This run uses the ASAP7 PDK with modified .lib files. The gates' delay, capacitance and power values were changed, so the results differ from those of the original ASAP7. The other PDK files (.lef, .gds, wire RC) are unchanged.

## src/rtl/regfile_pkg.sv

```systemverilog
// Shared constants for the MIPS-lite register file: architectural register
// indices, index width and the default reset values of $gp and $sp.
package regfile_pkg;

    localparam int REG_IDX_W = 5;

    localparam logic [REG_IDX_W-1:0] REG_ZERO = 5'd0;
    localparam logic [REG_IDX_W-1:0] REG_GP   = 5'd28;
    localparam logic [REG_IDX_W-1:0] REG_SP   = 5'd29;
    localparam logic [REG_IDX_W-1:0] REG_RA   = 5'd31;

    localparam logic [31:0] SP_INIT_DEF = 32'h0000_3FFC;
    localparam logic [31:0] GP_INIT_DEF = 32'h0000_1800;

endpackage

```

## src/rtl/regfile_read_port.sv

```systemverilog
// One combinational read port: $0 and out-of-range indices read as zero.
// With REGFILE_BYPASS_EN defined, same-cycle write data is forwarded.
module regfile_read_port
    import regfile_pkg::*;
#(
    parameter int DATA_W = 32,
    parameter int NREGS  = 32
) (
    input  logic [REG_IDX_W-1:0] rd_addr,
    input  logic [DATA_W-1:0]    regs [NREGS],
    input  logic                 wr_en,
    input  logic [REG_IDX_W-1:0] wr_addr,
    input  logic [DATA_W-1:0]    wr_data,
    input  logic                 link_en,
    input  logic [DATA_W-1:0]    link_data,
    output logic [DATA_W-1:0]    rd_data
);

    logic in_range;
    assign in_range = (int'(rd_addr) < NREGS) && (rd_addr != REG_ZERO);

    always_comb begin
        rd_data = '0;
        if (in_range) begin
            rd_data = regs[rd_addr];
`ifdef REGFILE_BYPASS_EN
            // Forwarding mirrors write priority: the link write owns $31.
            if (link_en && (rd_addr == REG_RA)) begin
                rd_data = link_data;
            end else if (wr_en && (wr_addr == rd_addr)) begin
                rd_data = wr_data;
            end
`endif
        end
    end

`ifndef REGFILE_BYPASS_EN
    logic unused_bypass;
    assign unused_bypass = ^{wr_en, wr_addr, wr_data, link_en, link_data};
`endif

endmodule

```

## src/rtl/reg_file32.sv

```systemverilog
// MIPS-lite general-purpose register file: two combinational read ports,
// one write-back port plus a $31 link port. Optional macro: REGFILE_BYPASS_EN.
module reg_file32
    import regfile_pkg::*;
#(
    parameter int                 DATA_W  = 32,
    parameter int                 NREGS   = 32,
    parameter logic [DATA_W-1:0]  SP_INIT = SP_INIT_DEF,
    parameter logic [DATA_W-1:0]  GP_INIT = GP_INIT_DEF
) (
    input  logic                 clk,
    input  logic                 reset,
    input  logic [REG_IDX_W-1:0] rs_addr,
    input  logic [REG_IDX_W-1:0] rt_addr,
    output logic [DATA_W-1:0]    rs_data,
    output logic [DATA_W-1:0]    rt_data,
    input  logic                 wr_en,
    input  logic [REG_IDX_W-1:0] wr_addr,
    input  logic [DATA_W-1:0]    wr_data,
    input  logic                 link_en,
    input  logic [DATA_W-1:0]    link_data
);

    logic [DATA_W-1:0] regs [NREGS];

    genvar gi;
    generate
        for (gi = 0; gi < NREGS; gi++) begin : g_reg
            if (gi == 0) begin : g_zero
                assign regs[gi] = '0;
            end else begin : g_flop
                localparam logic [REG_IDX_W-1:0] IDX = REG_IDX_W'(gi);
                localparam logic [DATA_W-1:0] RST_VAL =
                    (IDX == REG_SP) ? SP_INIT :
                    (IDX == REG_GP) ? GP_INIT : '0;

                logic              link_hit;
                logic              wr_hit;
                logic [DATA_W-1:0] q_reg;

                assign link_hit = link_en && (IDX == REG_RA);
                assign wr_hit   = wr_en && (wr_addr == IDX);

                // Link takes priority so a colliding write-back to $31 is lost.
                always_ff @(posedge clk or posedge reset) begin
                    if (reset) begin
                        q_reg <= RST_VAL;
                    end else if (link_hit) begin
                        q_reg <= link_data;
                    end else if (wr_hit) begin
                        q_reg <= wr_data;
                    end
                end

                assign regs[gi] = q_reg;
            end
        end
    endgenerate

    regfile_read_port #(
        .DATA_W (DATA_W),
        .NREGS  (NREGS)
    ) u_rs_port (
        .rd_addr   (rs_addr),
        .regs      (regs),
        .wr_en     (wr_en),
        .wr_addr   (wr_addr),
        .wr_data   (wr_data),
        .link_en   (link_en),
        .link_data (link_data),
        .rd_data   (rs_data)
    );

    regfile_read_port #(
        .DATA_W (DATA_W),
        .NREGS  (NREGS)
    ) u_rt_port (
        .rd_addr   (rt_addr),
        .regs      (regs),
        .wr_en     (wr_en),
        .wr_addr   (wr_addr),
        .wr_data   (wr_data),
        .link_en   (link_en),
        .link_data (link_data),
        .rd_data   (rt_data)
    );

endmodule

```

## config.mk

```make
export PLATFORM = asap7
export DESIGN_NAME = reg_file32
export DESIGN_NICKNAME = d
export VERILOG_FILES = /design/src/rtl/regfile_pkg.sv /design/src/rtl/regfile_read_port.sv /design/src/rtl/reg_file32.sv
export SDC_FILE = /design/constraint.sdc
export NUM_CORES = 2
export LEC_CHECK = 0
export BUFFER_PORTS_ARGS = -buffer_cell BUFx2_ASAP7_75t_R
export CAP_MARGIN = 5
export CORE_ASPECT_RATIO = 1.5
export CORE_MARGIN = 1.2
export CORE_UTILIZATION = 40
export CORNER = TC
export DETAILED_ROUTE_END_ITERATION = 16
export GPL_TIMING_DRIVEN = 0
export HOLD_SLACK_MARGIN = 12.0
export PLACE_DENSITY_LB_ADDON = 0.25
export RECOVER_POWER = 100
export SYNTH_ARGS = -nofsm -noshare
export SYNTH_HDL_FRONTEND = slang
export SYNTH_SLANG_ARGS = --single-unit
export TC_NLDM_LIB_FILES = /design/modified/asap7sc7p5t_AO_RVT_TT_nldm_211120.lib /design/modified/asap7sc7p5t_INVBUF_RVT_TT_nldm_220122.lib /design/modified/asap7sc7p5t_OA_RVT_TT_nldm_211120.lib /design/modified/asap7sc7p5t_SIMPLE_RVT_TT_nldm_211120.lib /design/modified/asap7sc7p5t_SEQ_RVT_TT_nldm_220123.lib
```

## constraint.sdc

```tcl
# times in ps, capacitances in fF
create_clock -name clk -period 2620 [get_ports clk]
set_clock_uncertainty 15 [all_clocks]
set_input_delay 131 -clock clk [delete_from_list [all_inputs] [get_ports clk]]
set_output_delay 131 -clock clk [all_outputs]
set_load 2 [all_outputs]
```

## asap7_excerpts/config.mk

```make
# From asap7/config.mk (excerpt)
# The design's config.mk overrides what is set with ?=.
export DONT_USE_CELLS          = *x1p*_ASAP7* *xp*_ASAP7*
export DONT_USE_CELLS          += SDF* ICG*
export IO_PLACER_H             ?= M4
export IO_PLACER_V             ?= M5
export MIN_ROUTING_LAYER       ?= M2
export MIN_CLK_ROUTING_LAYER   ?= M4
export MAX_ROUTING_LAYER       ?= M7
```

## asap7_excerpts/tech.lef

```lef
# From asap7/lef/asap7_tech_1x_201209.lef (excerpt)
LAYER M1
  TYPE ROUTING ;
  DIRECTION VERTICAL ;
  PITCH 0.036 ;
  WIDTH 0.018 ;
END M1
LAYER M2
  TYPE ROUTING ;
  DIRECTION HORIZONTAL ;
  WIDTH 0.018 ;
  PITCH 0.045 0.036 ;
END M2
LAYER M3
  TYPE ROUTING ;
  DIRECTION VERTICAL ;
  PITCH 0.036 ;
  WIDTH 0.018 ;
END M3
LAYER M4
  TYPE ROUTING ;
  DIRECTION HORIZONTAL ;
  PITCH 0.048 ;
  WIDTH 0.024 ;
END M4
LAYER M5
  TYPE ROUTING ;
  DIRECTION VERTICAL ;
  PITCH 0.048 ;
  WIDTH 0.024 ;
END M5
LAYER M6
  TYPE ROUTING ;
  DIRECTION HORIZONTAL ;
  PITCH 0.064 ;
  WIDTH 0.032 ;
END M6
LAYER M7
  TYPE ROUTING ;
  DIRECTION VERTICAL ;
  PITCH 0.064 ;
  WIDTH 0.032 ;
  TYPE ROUTING ;
  DIRECTION VERTICAL ;
END M7
# From asap7/lef/asap7sc7p5t_28_R_1x_220121a.lef (excerpt)
SITE asap7sc7p5t
  CLASS CORE ;
  SIZE 0.054 BY 0.270 ;
END asap7sc7p5t
```

## asap7_excerpts/setRC.tcl

```tcl
# From asap7/setRC.tcl (excerpt)
# Resistance in kohm and capacitance in fF, per um of wire. Final timing uses extracted values instead.
set_layer_rc -layer M2 -resistance 4.62311E-02 -capacitance 1.84542E-01
set_layer_rc -layer M3 -resistance 3.63251E-02 -capacitance 1.53955E-01
set_layer_rc -layer M4 -resistance 2.03083E-02 -capacitance 1.89434E-01
set_layer_rc -layer M5 -resistance 1.93005E-02 -capacitance 1.71593E-01
set_layer_rc -layer M6 -resistance 1.18619E-02 -capacitance 1.76146E-01
set_layer_rc -layer M7 -resistance 1.25311E-02 -capacitance 1.47030E-01
set_wire_rc -signal -resistance 3.23151E-02 -capacitance 1.73323E-01
set_wire_rc -clock -resistance 5.13971E-02 -capacitance 1.44549E-01
```

## asap7_excerpts/modified/cells.lib

```liberty
/* modified .lib: these are not the original PDK's values */
/* An excerpt, not the whole library; the values are the modified ones that the flow read. Cells:
   for some kinds of gate, the type with the most instances after synthesis. Some cells of the worst
   setup path after synthesis are included. Delay tables are given for some arcs of that path, cut
   to the rows and columns near its slews and loads. Where several tables fit an arc's edges, the
   slowest sets its delay; tables that set no delay on this path are left out. Further tables are
   examples, with their first few index points only. All files have the units and conditions of the
   first. Other cells, attributes and tables are omitted. */
/* /design/modified/asap7sc7p5t_AO_RVT_TT_nldm_211120.lib (modified) */
library (asap7sc7p5t_AO_RVT_TT_nldm_211120) {
  delay_model : table_lookup;
  capacitive_load_unit (1,ff);
  leakage_power_unit : "1pW";
  time_unit : "1ps";
  voltage_unit : "1V";
  nom_voltage : 0.7;
  lu_table_template (delay_template_7x7_x1) {
    variable_1 : input_net_transition;
    variable_2 : total_output_net_capacitance;
  }
  cell (AO21x1_ASAP7_75t_R) {
    area : 0.08748;
    leakage_power () {
      value : 139.533;
    }
    pin (Y) {
      direction : output;
      function : "(A1 * A2) + (B)";
    }
    pin (A1) {
      direction : input;
      capacitance : 0.722832;
      rise_capacitance : 0.722832;
      fall_capacitance : 0.711723;
    }
    pin (A2) {
      direction : input;
      capacitance : 0.741026;
      rise_capacitance : 0.741026;
      fall_capacitance : 0.740493;
    }
    pin (B) {
      direction : input;
      capacitance : 0.741958;
      rise_capacitance : 0.733863;
      fall_capacitance : 0.741958;
    }
  }
  cell (AO31x2_ASAP7_75t_R) {
    area : 0.23328;
    pin (Y) {
      direction : output;
      function : "(A1 * A2 * A3) + (B)";
      timing () {
        related_pin : "A2";
        timing_sense : positive_unate;
        timing_type : combinational;
        cell_fall (delay_template_7x7_x1) {
          index_1 ("5, 10, 20");
          index_2 ("1.44, 2.88, 5.76");
          values ( \
            "9.7947, 11.3445, 14.0194", \
            "10.487, 12.0452, 14.717", \
            "11.7856, 13.3361, 16.012" \
          );
        }
      }
    }
    pin (A1) {
      direction : input;
      capacitance : 1.43983;
      rise_capacitance : 1.42412;
      fall_capacitance : 1.43983;
    }
    pin (A2) {
      direction : input;
      capacitance : 1.34022;
      rise_capacitance : 1.34022;
      fall_capacitance : 1.33769;
    }
    pin (A3) {
      direction : input;
      capacitance : 1.32685;
      rise_capacitance : 1.32685;
      fall_capacitance : 1.32315;
    }
    pin (B) {
      direction : input;
      capacitance : 1.18531;
      rise_capacitance : 1.18531;
      fall_capacitance : 1.18371;
    }
  }
}
/* /design/modified/asap7sc7p5t_INVBUF_RVT_TT_nldm_220122.lib (modified) */
library (asap7sc7p5t_INVBUF_RVT_TT_nldm_211120) {
  lu_table_template (delay_template_7x7_x1) {
    variable_1 : input_net_transition;
    variable_2 : total_output_net_capacitance;
  }
  cell (BUFx2_ASAP7_75t_R) {
    area : 0.0729;
    leakage_power () {
      value : 133.697;
    }
    pin (Y) {
      direction : output;
      function : "A";
    }
    pin (A) {
      direction : input;
      capacitance : 0.630449;
      rise_capacitance : 0.630449;
      fall_capacitance : 0.630391;
    }
  }
  cell (BUFx3_ASAP7_75t_R) {
    area : 0.08748;
    pin (Y) {
      direction : output;
      function : "A";
      timing () {
        related_pin : "A";
        timing_sense : positive_unate;
        timing_type : combinational;
        cell_rise (delay_template_7x7_x1) {
          index_1 ("5, 10");
          index_2 ("5.76, 11.52");
          values ( \
            "11.6411, 15.8153", \
            "12.5726, 16.7515" \
          );
        }
      }
    }
    pin (A) {
      direction : input;
      capacitance : 0.742916;
      rise_capacitance : 0.742916;
      fall_capacitance : 0.742888;
    }
  }
  cell (INVx1_ASAP7_75t_R) {
    area : 0.04374;
    leakage_power () {
      value : 62.4137;
    }
    pin (Y) {
      direction : output;
      function : "!A";
      timing () {
        related_pin : "A";
        timing_sense : negative_unate;
        timing_type : combinational;
        cell_rise (delay_template_7x7_x1) {
          index_1 ("5, 10");
          index_2 ("0.72, 1.44");
          values ( \
            "5.66386, 8.06982", \
            "7.13348, 9.52504" \
          );
        }
      }
    }
    pin (A) {
      direction : input;
      capacitance : 0.613729;
      rise_capacitance : 0.613729;
      fall_capacitance : 0.613451;
    }
  }
}
/* /design/modified/asap7sc7p5t_OA_RVT_TT_nldm_211120.lib (modified) */
library (asap7sc7p5t_OA_RVT_TT_nldm_211120) {
  lu_table_template (delay_template_7x7_x1) {
    variable_1 : input_net_transition;
    variable_2 : total_output_net_capacitance;
  }
  power_lut_template (power_template_7x7_x1) {
    variable_1 : input_transition_time;
    variable_2 : total_output_net_capacitance;
  }
  cell (OA211x2_ASAP7_75t_R) {
    area : 0.11664;
    pin (Y) {
      direction : output;
      function : "(A1 * B * C) + (A2 * B * C)";
      timing () {
        related_pin : "C";
        timing_sense : positive_unate;
        timing_type : combinational;
        when : "(A1 * A2 * B)";
        cell_fall (delay_template_7x7_x1) {
          index_1 ("5, 10");
          index_2 ("1.44, 2.88");
          values ( \
            "28.8645, 32.0273", \
            "30.1454, 33.3266" \
          );
        }
      }
    }
    pin (A1) {
      direction : input;
      capacitance : 0.473449;
      rise_capacitance : 0.468629;
      fall_capacitance : 0.473449;
    }
    pin (A2) {
      direction : input;
      capacitance : 0.501401;
      rise_capacitance : 0.501151;
      fall_capacitance : 0.501401;
    }
    pin (B) {
      direction : input;
      capacitance : 0.381998;
      rise_capacitance : 0.381998;
      fall_capacitance : 0.375923;
    }
    pin (C) {
      direction : input;
      capacitance : 0.39232;
      rise_capacitance : 0.39232;
      fall_capacitance : 0.38398;
    }
  }
  cell (OA21x2_ASAP7_75t_R) {
    area : 0.10206;
    leakage_power () {
      value : 129.81;
    }
    pin (Y) {
      direction : output;
      function : "(A1 * B) + (A2 * B)";
      internal_power () {
        related_pin : "B";
        when : "(!A1 * A2)";
        rise_power (power_template_7x7_x1) {
          index_1 ("5, 10, 20");
          index_2 ("1.44, 2.88, 5.76");
          values ( \
            "0.176781, 0.185324, 0.193991", \
            "0.173012, 0.181298, 0.190186", \
            "0.168753, 0.172589, 0.182243" \
          );
        }
      }
    }
    pin (A1) {
      direction : input;
      capacitance : 0.538043;
      rise_capacitance : 0.530731;
      fall_capacitance : 0.538043;
    }
    pin (A2) {
      direction : input;
      capacitance : 0.567344;
      rise_capacitance : 0.566406;
      fall_capacitance : 0.567344;
    }
    pin (B) {
      direction : input;
      capacitance : 0.555474;
      rise_capacitance : 0.555474;
      fall_capacitance : 0.548158;
    }
  }
}
/* /design/modified/asap7sc7p5t_SIMPLE_RVT_TT_nldm_211120.lib (modified) */
library (asap7sc7p5t_SIMPLE_RVT_TT_nldm_211120) {
  lu_table_template (delay_template_7x7_x1) {
    variable_1 : input_net_transition;
    variable_2 : total_output_net_capacitance;
  }
  power_lut_template (power_template_7x7_x1) {
    variable_1 : input_transition_time;
    variable_2 : total_output_net_capacitance;
  }
  cell (AND2x2_ASAP7_75t_R) {
    area : 0.08748;
    leakage_power () {
      value : 95.863;
    }
    pin (Y) {
      direction : output;
      function : "(A * B)";
      timing () {
        related_pin : "A";
        timing_sense : positive_unate;
        timing_type : combinational;
        cell_rise (delay_template_7x7_x1) {
          index_1 ("5, 10");
          index_2 ("1.44, 2.88, 5.76");
          values ( \
            "13.3427, 15.8031, 20.0777", \
            "14.1744, 16.6274, 20.9185" \
          );
        }
      }
    }
    pin (A) {
      direction : input;
      capacitance : 0.633157;
      rise_capacitance : 0.633157;
      fall_capacitance : 0.615835;
    }
    pin (B) {
      direction : input;
      capacitance : 0.689482;
      rise_capacitance : 0.689093;
      fall_capacitance : 0.689482;
    }
  }
  cell (NAND2x1_ASAP7_75t_R) {
    area : 0.08748;
    leakage_power () {
      value : 63.8648;
    }
    pin (Y) {
      direction : output;
      function : "(!A) + (!B)";
      timing () {
        related_pin : "B";
        timing_sense : negative_unate;
        timing_type : combinational;
        cell_fall (delay_template_7x7_x1) {
          index_1 ("5, 10, 20, 40");
          index_2 ("0.72, 1.44");
          values ( \
            "5.6744, 7.534", \
            "7.08505, 8.93881", \
            "8.88775, 11.4047", \
            "11.2262, 14.7023" \
          );
        }
      }
      internal_power () {
        related_pin : "B";
        rise_power (power_template_7x7_x1) {
          index_1 ("5, 10");
          index_2 ("0.72, 1.44");
          values ( \
            "0.180322, 0.187495", \
            "0.173228, 0.178848" \
          );
        }
      }
    }
    pin (A) {
      direction : input;
      capacitance : 1.00008;
      rise_capacitance : 1.00008;
      fall_capacitance : 0.963511;
    }
    pin (B) {
      direction : input;
      capacitance : 1.00023;
      rise_capacitance : 0.998731;
      fall_capacitance : 1.00023;
    }
  }
  cell (NOR2x1_ASAP7_75t_R) {
    area : 0.08748;
    leakage_power () {
      value : 67.2915;
    }
    pin (Y) {
      direction : output;
      function : "(!A * !B)";
      timing () {
        related_pin : "A";
        timing_sense : negative_unate;
        timing_type : combinational;
        cell_rise (delay_template_7x7_x1) {
          index_1 ("5, 10, 20");
          index_2 ("0.72, 1.44, 2.88");
          values ( \
            "7.02708, 9.15136, 13.3362", \
            "8.16553, 10.3066, 14.5132", \
            "9.97305, 12.3555, 16.5847" \
          );
        }
      }
    }
    pin (A) {
      direction : input;
      capacitance : 0.931265;
      rise_capacitance : 0.896281;
      fall_capacitance : 0.931265;
    }
    pin (B) {
      direction : input;
      capacitance : 0.945977;
      rise_capacitance : 0.945977;
      fall_capacitance : 0.94368;
    }
  }
  cell (OR4x1_ASAP7_75t_R) {
    area : 0.10206;
    leakage_power () {
      value : 105.704;
    }
    pin (Y) {
      direction : output;
      function : "(A) + (B) + (C) + (D)";
      timing () {
        related_pin : "B";
        timing_sense : positive_unate;
        timing_type : combinational;
        cell_fall (delay_template_7x7_x1) {
          index_1 ("5, 10, 20");
          index_2 ("0.72, 1.44");
          values ( \
            "24.0366, 26.8844", \
            "24.7486, 27.6038", \
            "26.2754, 29.1229" \
          );
        }
      }
    }
    pin (A) {
      direction : input;
      capacitance : 0.518672;
      rise_capacitance : 0.518672;
      fall_capacitance : 0.515473;
    }
    pin (B) {
      direction : input;
      capacitance : 0.480114;
      rise_capacitance : 0.470734;
      fall_capacitance : 0.480114;
    }
    pin (C) {
      direction : input;
      capacitance : 0.476566;
      rise_capacitance : 0.467215;
      fall_capacitance : 0.476566;
    }
    pin (D) {
      direction : input;
      capacitance : 0.493492;
      rise_capacitance : 0.482669;
      fall_capacitance : 0.493492;
    }
  }
  cell (TIEHIx1_ASAP7_75t_R) {
    area : 0.04374;
    leakage_power () {
      value : 0.780381;
    }
    pin (H) {
      direction : output;
      function : "1";
    }
  }
}
/* /design/modified/asap7sc7p5t_SEQ_RVT_TT_nldm_220123.lib (modified) */
library (asap7sc7p5t_SEQ_RVT_TT_nldm_220123) {
  lu_table_template (delay_template_7x7) {
    variable_1 : input_net_transition;
    variable_2 : total_output_net_capacitance;
  }
  power_lut_template (passive_power_template_7x1) {
    variable_1 : input_transition_time;
  }
  cell (DFFASRHQNx1_ASAP7_75t_R) {
    area : 0.37908;
    leakage_power () {
      value : 363.579;
    }
    pin (QN) {
      direction : output;
      function : "IQN";
      timing () {
        related_pin : "CLK";
        timing_sense : non_unate;
        timing_type : rising_edge;
        cell_rise (delay_template_7x7) {
          index_1 ("5, 10");
          index_2 ("0.72, 1.44");
          values ( \
            "28.7202, 31.6247", \
            "29.686, 32.5895" \
          );
        }
      }
    }
    pin (CLK) {
      direction : input;
      capacitance : 0.45827;
      rise_capacitance : 0.45827;
      fall_capacitance : 0.456485;
      internal_power () {
        when : "(!D * !RESETN * !SETN * !QN)";
        rise_power (passive_power_template_7x1) {
          index_1 ("5, 10");
          values ( \
            "0.178899, 0.176952" \
          );
        }
      }
    }
    pin (D) {
      direction : input;
      capacitance : 0.556062;
      rise_capacitance : 0.556062;
      fall_capacitance : 0.553167;
    }
    pin (RESETN) {
      direction : input;
      capacitance : 0.732392;
      rise_capacitance : 0.732392;
      fall_capacitance : 0.729951;
    }
    pin (SETN) {
      direction : input;
      capacitance : 1.06866;
      rise_capacitance : 1.06647;
      fall_capacitance : 1.06866;
    }
    ff (IQN,IQNN) {
      clear : "!SETN";
      clocked_on : "CLK";
      next_state : "!D";
      preset : "!RESETN";
    }
  }
}
```

# results with the modified .lib
Yosys cells after proc, flatten, opt, wreduce, memory -nomap -nowiden
Index checks and enable logic that the tools add are counted.
- bits in registers: 992
- output and inout bits: 64
- order comparisons: 2
- eq/ne operators: 31
- multiplexer cells: 10
- bitwise gates (word level): 2
- reductions and logical operators: 34
- operators with widths (kind ; count):
    32-bit binary-select mux with 5-bit select ; 2
    32-bit two-way mux ; 8
    5-bit == test (second input constant) ; 16
    5-bit by 4-bit == test with 1-bit output (second input constant) ; 8
    1-bit logical AND ; 31
    5-bit by 3-bit == test with 1-bit output (second input constant) ; 4
    6-bit greater-or-equal comparator (second input constant) ; 2
    5-bit NOT with 6-bit output ; 2
    5-bit by 2-bit == test with 1-bit output (second input constant) ; 2
    5-bit nonzero test ; 2
    5-bit by 1-bit == test with 1-bit output (second input constant) ; 1
    2-bit nonzero test ; 1

Depth between registers and ports, before layout
- word-level depth: 5
- depth in mapped cells: 10
- depth with buffers taken out: 5

Modules after synthesis
Synthesis repeated with hierarchy kept, for this count alone.
- cells, all modules: 8393
- area, all modules: 999.619 µm²
- modules (own cells, without submodules) (module ; instances ; cells an instance ; area each (µm²)):
    reg_file32 ; 1 ; 4385 ; 645.325
    regfile_read_port ; 2 ; 2004 ; 177.147

Least setup slack after synthesis
OpenSTA, ideal clock, no wires.
- path kind: input -> output
- start: input rs_addr[0]
- end: output rs_data[0]
- arrival: 256.7 ps
- required time: 2474.0 ps
- slack: 2217.3 ps
- cell stages on the path: 8
- cell sequence: BUFx6f > BUFx6f > BUFx3 > NAND2x1 > OA211x2 > OA21x2 > OR4x1 > AO31x2
- word-level cells in the longest chain between the ends: 5
- RTL lines (element ; RTL line ; source):
    start: declaration ; reg_file32.sv:13 ; input logic [REG_IDX_W-1:0] rs_addr,
    5-bit NOT with 6-bit output (not written as such) ; regfile_read_port.sv:25 ; rd_data = regs[rd_addr];
    32-bit binary-select mux with 5-bit select ; regfile_read_port.sv:25 ;
    32-bit two-way mux (not written as such) (2 in series) ; regfile_read_port.sv:25 ;
    32-bit two-way mux (*) ; regfile_read_port.sv:24 ; if (in_range) begin
    end: declaration ; reg_file32.sv:15 ; output logic [DATA_W-1:0] rs_data,
Every way passes the cells marked *; elsewhere a longest branch is shown, timed or not. The select of a mux whose other input is x is not followed.

The excerpt's cells in the synthesized netlist
- instances and area (cell type ; count ; area (µm²)):
    NAND2x1 ; 1490 ; 130.345
    OA21x2 ; 1147 ; 117.063
    DFFASRHQNx1 ; 992 ; 376.047
    OA211x2 ; 784 ; 91.446
    BUFx2 ; 648 ; 47.239
    AO21x1 ; 491 ; 42.953
    INVx1 ; 469 ; 20.514
    OR4x1 ; 130 ; 13.268
    AND2x2 ; 130 ; 11.372
    BUFx3 ; 60 ; 5.249
    NOR2x1 ; 58 ; 5.074
    AO31x2 ; 51 ; 11.897
    TIEHIx1 ; 1 ; 0.044
    other types (23) ; 484 ; 69.022
    total ; 6935 ; 941.533

Cell delays on the worst setup path before layout
OpenSTA, ideal clock, no wires.
- path kind: input -> output
- arrival at the input port: 131.0 ps
- arcs (cell type ; pins ; edges ; input transition (ps) ; fanout ; load (fF) ; cell delay (ps) ; arrival at the output (ps)):
    BUFx6f ; A to Y ; rise to rise ; 0.0 ; 6 ; 7.03 ; 8.6 ; 139.6
    BUFx6f ; A to Y ; rise to rise ; 7.7 ; 10 ; 8.53 ; 10.7 ; 150.3
    BUFx3 ; A to Y ; rise to rise ; 8.9 ; 10 ; 9.99 ; 15.4 ; 165.7
    NAND2x1 ; B to Y ; rise to fall ; 17.6 ; 1 ; 0.38 ; 7.3 ; 173.1
    OA211x2 ; C to Y ; fall to fall ; 7.9 ; 1 ; 0.57 ; 27.7 ; 200.8
    OA21x2 ; A2 to Y ; fall to fall ; 9.8 ; 1 ; 0.48 ; 17.7 ; 218.5
    OR4x1 ; B to Y ; fall to fall ; 6.4 ; 1 ; 1.34 ; 26.7 ; 245.2
    AO31x2 ; A2 to Y ; fall to fall ; 12.9 ; 1 ; 2.00 ; 11.5 ; 256.7
- arrival: 256.7 ps
- required time: 2474.0 ps
- slack: 2217.3 ps

# results with the modified .lib
==> results <==
- The flow ran to the end, but the final reports show violations.
- The final reports fail on max-capacitance violations, max-slew violations.
- The detailed-route vias per instance is 9.41.
- The net total in the final layout is 8205.
- Setup total negative slack on the finished layout was measured at 0 ps.
- The number of instances on the worst hold path is 2.
- The routed design has between 40 and 50 mm of wire.
- The critical path is of the input pin to asynchronous set/reset pin type.
- The DRC marker count from the first detailed-route iteration is around 2700.
- The reported leakage power is 688 nW.
- The number of global-route vias before repair is roughly 67000.
- The final hold violation count came to 0.
- STA classifies the critical path startpoint as an input pin.
- The critical path starts at reset.
- The maximum clock insertion buffer count is 3.
- From synthesis to final layout, the design area changed by 10.1%.
- In this design, the stage delay of the slowest critical-path cell is 175 ps.
- The number of buffers added by the clock tree synthesis step is 47.
- The finished cells cover 1040 um2.
- After synthesis, the share of flip-flops with an asynchronous set or reset is 100%.
- The max-slew violation count is 316.
- The number of violations of the max-capacitance limit is 6.
- For this configuration, the core starts out at a cell density of 40.3%.
- Clock tree synthesis found a total of 992 sinks.
- For this run, the detailed router's first-pass iteration total came to 5.
- The register with the most flip-flops in the layout has 992 of them.
- In this run the power density over the cells is between 1000 and 1500 nW/um2.
- The post-route minimum period is a little under 800 ps.
- The tree is rooted in a BUFx16f.
- The insertion delay of the later-clocked pin in the worst-skew pair is approximately 61 ps.
- The finished layout holds 8706 standard cells, fillers aside.
- The primary flip-flop cell chosen by synthesis mapping is DFFASRHQNx1.
- The routed layout has 81900 vias.
- Once placement completed, the tool counted placed cells totaling 8621.
- Cells with a size suffix above 1 make up 38.9% of the layout.
- Synthesis produced a netlist whose cell count is about 6900.
- The terminus of the critical flop-to-flop path is g_reg[31].g_flop.q_reg[16]$_DFFE_PP0P_.
- STA puts the critical path data arrival time at 827 ps.
- The number of buffer and inverter stages on the critical path is 5.
- The die is 42.0 um wide.
- The floorplan step defined a die boundary enclosing 2600 um2.
- The worst register-to-register path has a setup slack of 2502 ps.
- Setup repair after global routing left no endpoint under its margin.
- Counting distinct cell types in the post-synthesis netlist gives 36.
- The cell with the largest stage delay on the worst path is INVx1.
- The cell family contributing the most delay on the critical path is buffers and inverters.
- The dominant cell type by count on the critical path is BUFx2.
- The final cycle utilization of the critical path is 29.5%.
- The length in cells of the worst reg-to-reg path is 3.
- IR analysis of the VDD net gives a maximum drop of ~0.65 mV.
- After global routing the overflow that remains totals 0.
- The overall fraction of global-route tracks in use is 18.0%.
- Entering global routing, the biggest net connects between 100 and 150 pins.
- The post-place instance area is slightly above 1000 um2.
- In this run the standard cell core region covers 2340 um2.
- The number of warnings printed during yosys synthesis is 1.
- The mean instance size in the synthesized netlist is about 0.14 um2.
- The congestion estimate from routability-driven global placement came to about 0.73.
- The share of the Yosys chip area taken by registers is 39.9%.
- The die is roughly 62 um tall.
- The worst register-to-register path begins at g_reg[31].g_flop.q_reg[16]$_DFFE_PP0P_.
- After detailed routing, the M4 layer carries about 5.6 mm of wire.
- After detailed routing, the number of remaining DRC violations is 0.
- On the final layout, the worst hold slack is 29.1 ps.
- Post-CTS repair changed the size of 0 cells.
- The worst pin sits at a relative slew slack of -70.5%.
- After clock tree synthesis, the flow added hold-fix buffers numbering 0.
- After detailed routing, the wire length on M2 is 10.5 mm.
- The number of diodes added for antenna fixing is 0.
- The path class of the tightest hold or removal check is flip-flop to flip-flop.
- The detail route stage leaves a number of antenna-violating nets equal to 0.
- TritonCTS built the clock tree.
- The worst setup path is captured at an asynchronous set/reset pin.
- The worst-margin pin slew is approximately 550 ps.
- The end point of the most critical hold path is g_reg[20].g_flop.q_reg[27]$_DFFE_PP0P_.
- The detail-routed net length per standard cell is 4.70 um.
- The fmax is 1.29 GHz.
- The routed length on M3 is between 20 and 25 mm.
- The wire length of the first global-routing pass is 52.7 mm.
- The top metal layer carrying routed signals is M7.
- Detailed placement ended at an HPWL of 33.1 mm.
- The row count is 219.
- The critical path goes through BUFx2, INVx1, BUFx2, BUFx2, BUFx2.
- The count of buffers inserted at the top-level ports is 137.
- The count of boundary I/O pins is roughly 150.
- The setup fix buffers added after clock tree synthesis is 0.
- The final number of setup-violating endpoints is 0.
- The post-CTS clock slew at the launch and capture registers of the worst setup and hold paths is 14 ps.
- The largest fanout of any net on the critical path is roughly 120.
- STA puts the critical path data required time at 2673 ps.
- The number of H-tree branching levels is 2.
- The mapped cell area is 942 um2.
- After synthesis the netlist holds a flip-flop and latch count of approximately 990.
- The launch instance of the worst min-delay path is g_reg[20].g_flop.q_reg[27]$_DFFE_PP0P_.
==> power by group <==
part	switching [mW]	internal (mW)	leakage, nW	total (mW)
clock network	0.172	0.166	40.7	0.339
registers	0.0834	0.359	237	0.442
logic	0.249	0.238	410	0.487
total	0.505	0.763	688	1.27
==> cell usage in the layout, fill, tap and decap left out, types with 10 or more instances in the layout <==
cell / n
OR3x1: 26
DFFASRHQNx1: 992
OR2x2: 11
AND2x2: 130
NAND2x1: 1503
AND3x1: 77
AOI221x1: 46
OAI22x1: 13
OAI21x1: 100
BUFx3: 44
INVx1: 477
NOR2x1: 58
AOI211x1: 46
OA31x2: 13
BUFx6f: 18
OR4x1: 130
OA211x2: 784
OA21x2: 1147
OA221x2: 51
AO21x1: 491
BUFx4f: 16
BUFx2: 814
AO31x2: 51
AO221x1: 10
AO32x1: 13
BUFx24: 44
TIEHIx1: 992
==> worst min-delay path, delay by kind of cell (launching register included) <==
| family | cells | cell delay, ps |
|---|---|---|
| compound gates | 1 | 12 |
| flops | 1 | 32 |
| simple gates | 1 | 8 |
==> per-layer routing <==
metal	global-route usage [%]	up-vias
M3	39.4	8388
M7	0.762	-
M2	32.1	46200
M4	6.25	1805
M5	9.76	123
M6	0.261	53
M1	-	25300
==> through the flow <==
stage                     worst slack [ps]  util [%]  power [mW]
after CTS                             2122      44.6        1.25
after detailed placement              2122      43.4       0.920
final                                 1846      44.4        1.27
after floorplan                       1091         -       0.837
after global placement                 437      43.2       0.923
after global routing                  1813      44.4        1.29
==> cell usage after synthesis (58+ instances only) <==
cell / n / area (um2)
OR4x1: 130 / 13.3
OA211x2: 784 / 91.4
OA21x2: 1147 / 117
BUFx3: 60 / 5.25
AND2x2: 130 / 11.4
NAND2x1: 1490 / 130
AO21x1: 491 / 43.0
NOR2x1: 58 / 5.07
AND3x1: 77 / 6.74
OAI21x1: 100 / 11.7
INVx1: 469 / 20.5
DFFASRHQNx1: 992 / 376
BUFx2: 648 / 47.2
==> area by class of cell <==
cell class                 instances  area [um2]
inverter                         475        20.8
buffer                           740        56.8
timing repair buffer             147        10.7
tap                              548        16.0
clock inverter                    15        1.72
multi-input combinational       4727         487
fill                           12000        1300
clock buffer                      70        24.7
sequential                       992         376
tie                              992        43.4
==> cell families (layout without fill, tap and decap cells) <==
| logic type | count (synthesis) | in the layout | synth area share, % |
|---|---|---|---|
| buf+inv | 1215 | 1447 | 8.30 |
| other cells | 1 | 992 | 0.00465 |
| simple gates | 1948 | 1948 | 18.4 |
| flops | 992 | 992 | 39.9 |
| compound gates | 2779 | 2779 | 33.3 |
==> how the worst max path moves through the flow <==
stage,endpoint,slack (ps),cells after the start
after floorplan,g_reg[28].g_flop.q_reg[11]$_DFFE_PP1P_,1091,1
after global placement,g_reg[29].g_flop.q_reg[13]$_DFFE_PP1P_,437,2
after detailed placement,rs_data[26],2122,9
after CTS,rs_data[15],2122,9
after global routing,g_reg[23].g_flop.q_reg[20]$_DFFE_PP0P_,1813,5
final,g_reg[19].g_flop.q_reg[20]$_DFFE_PP0P_,1846,5
Power figures use the tool's default switching activity.
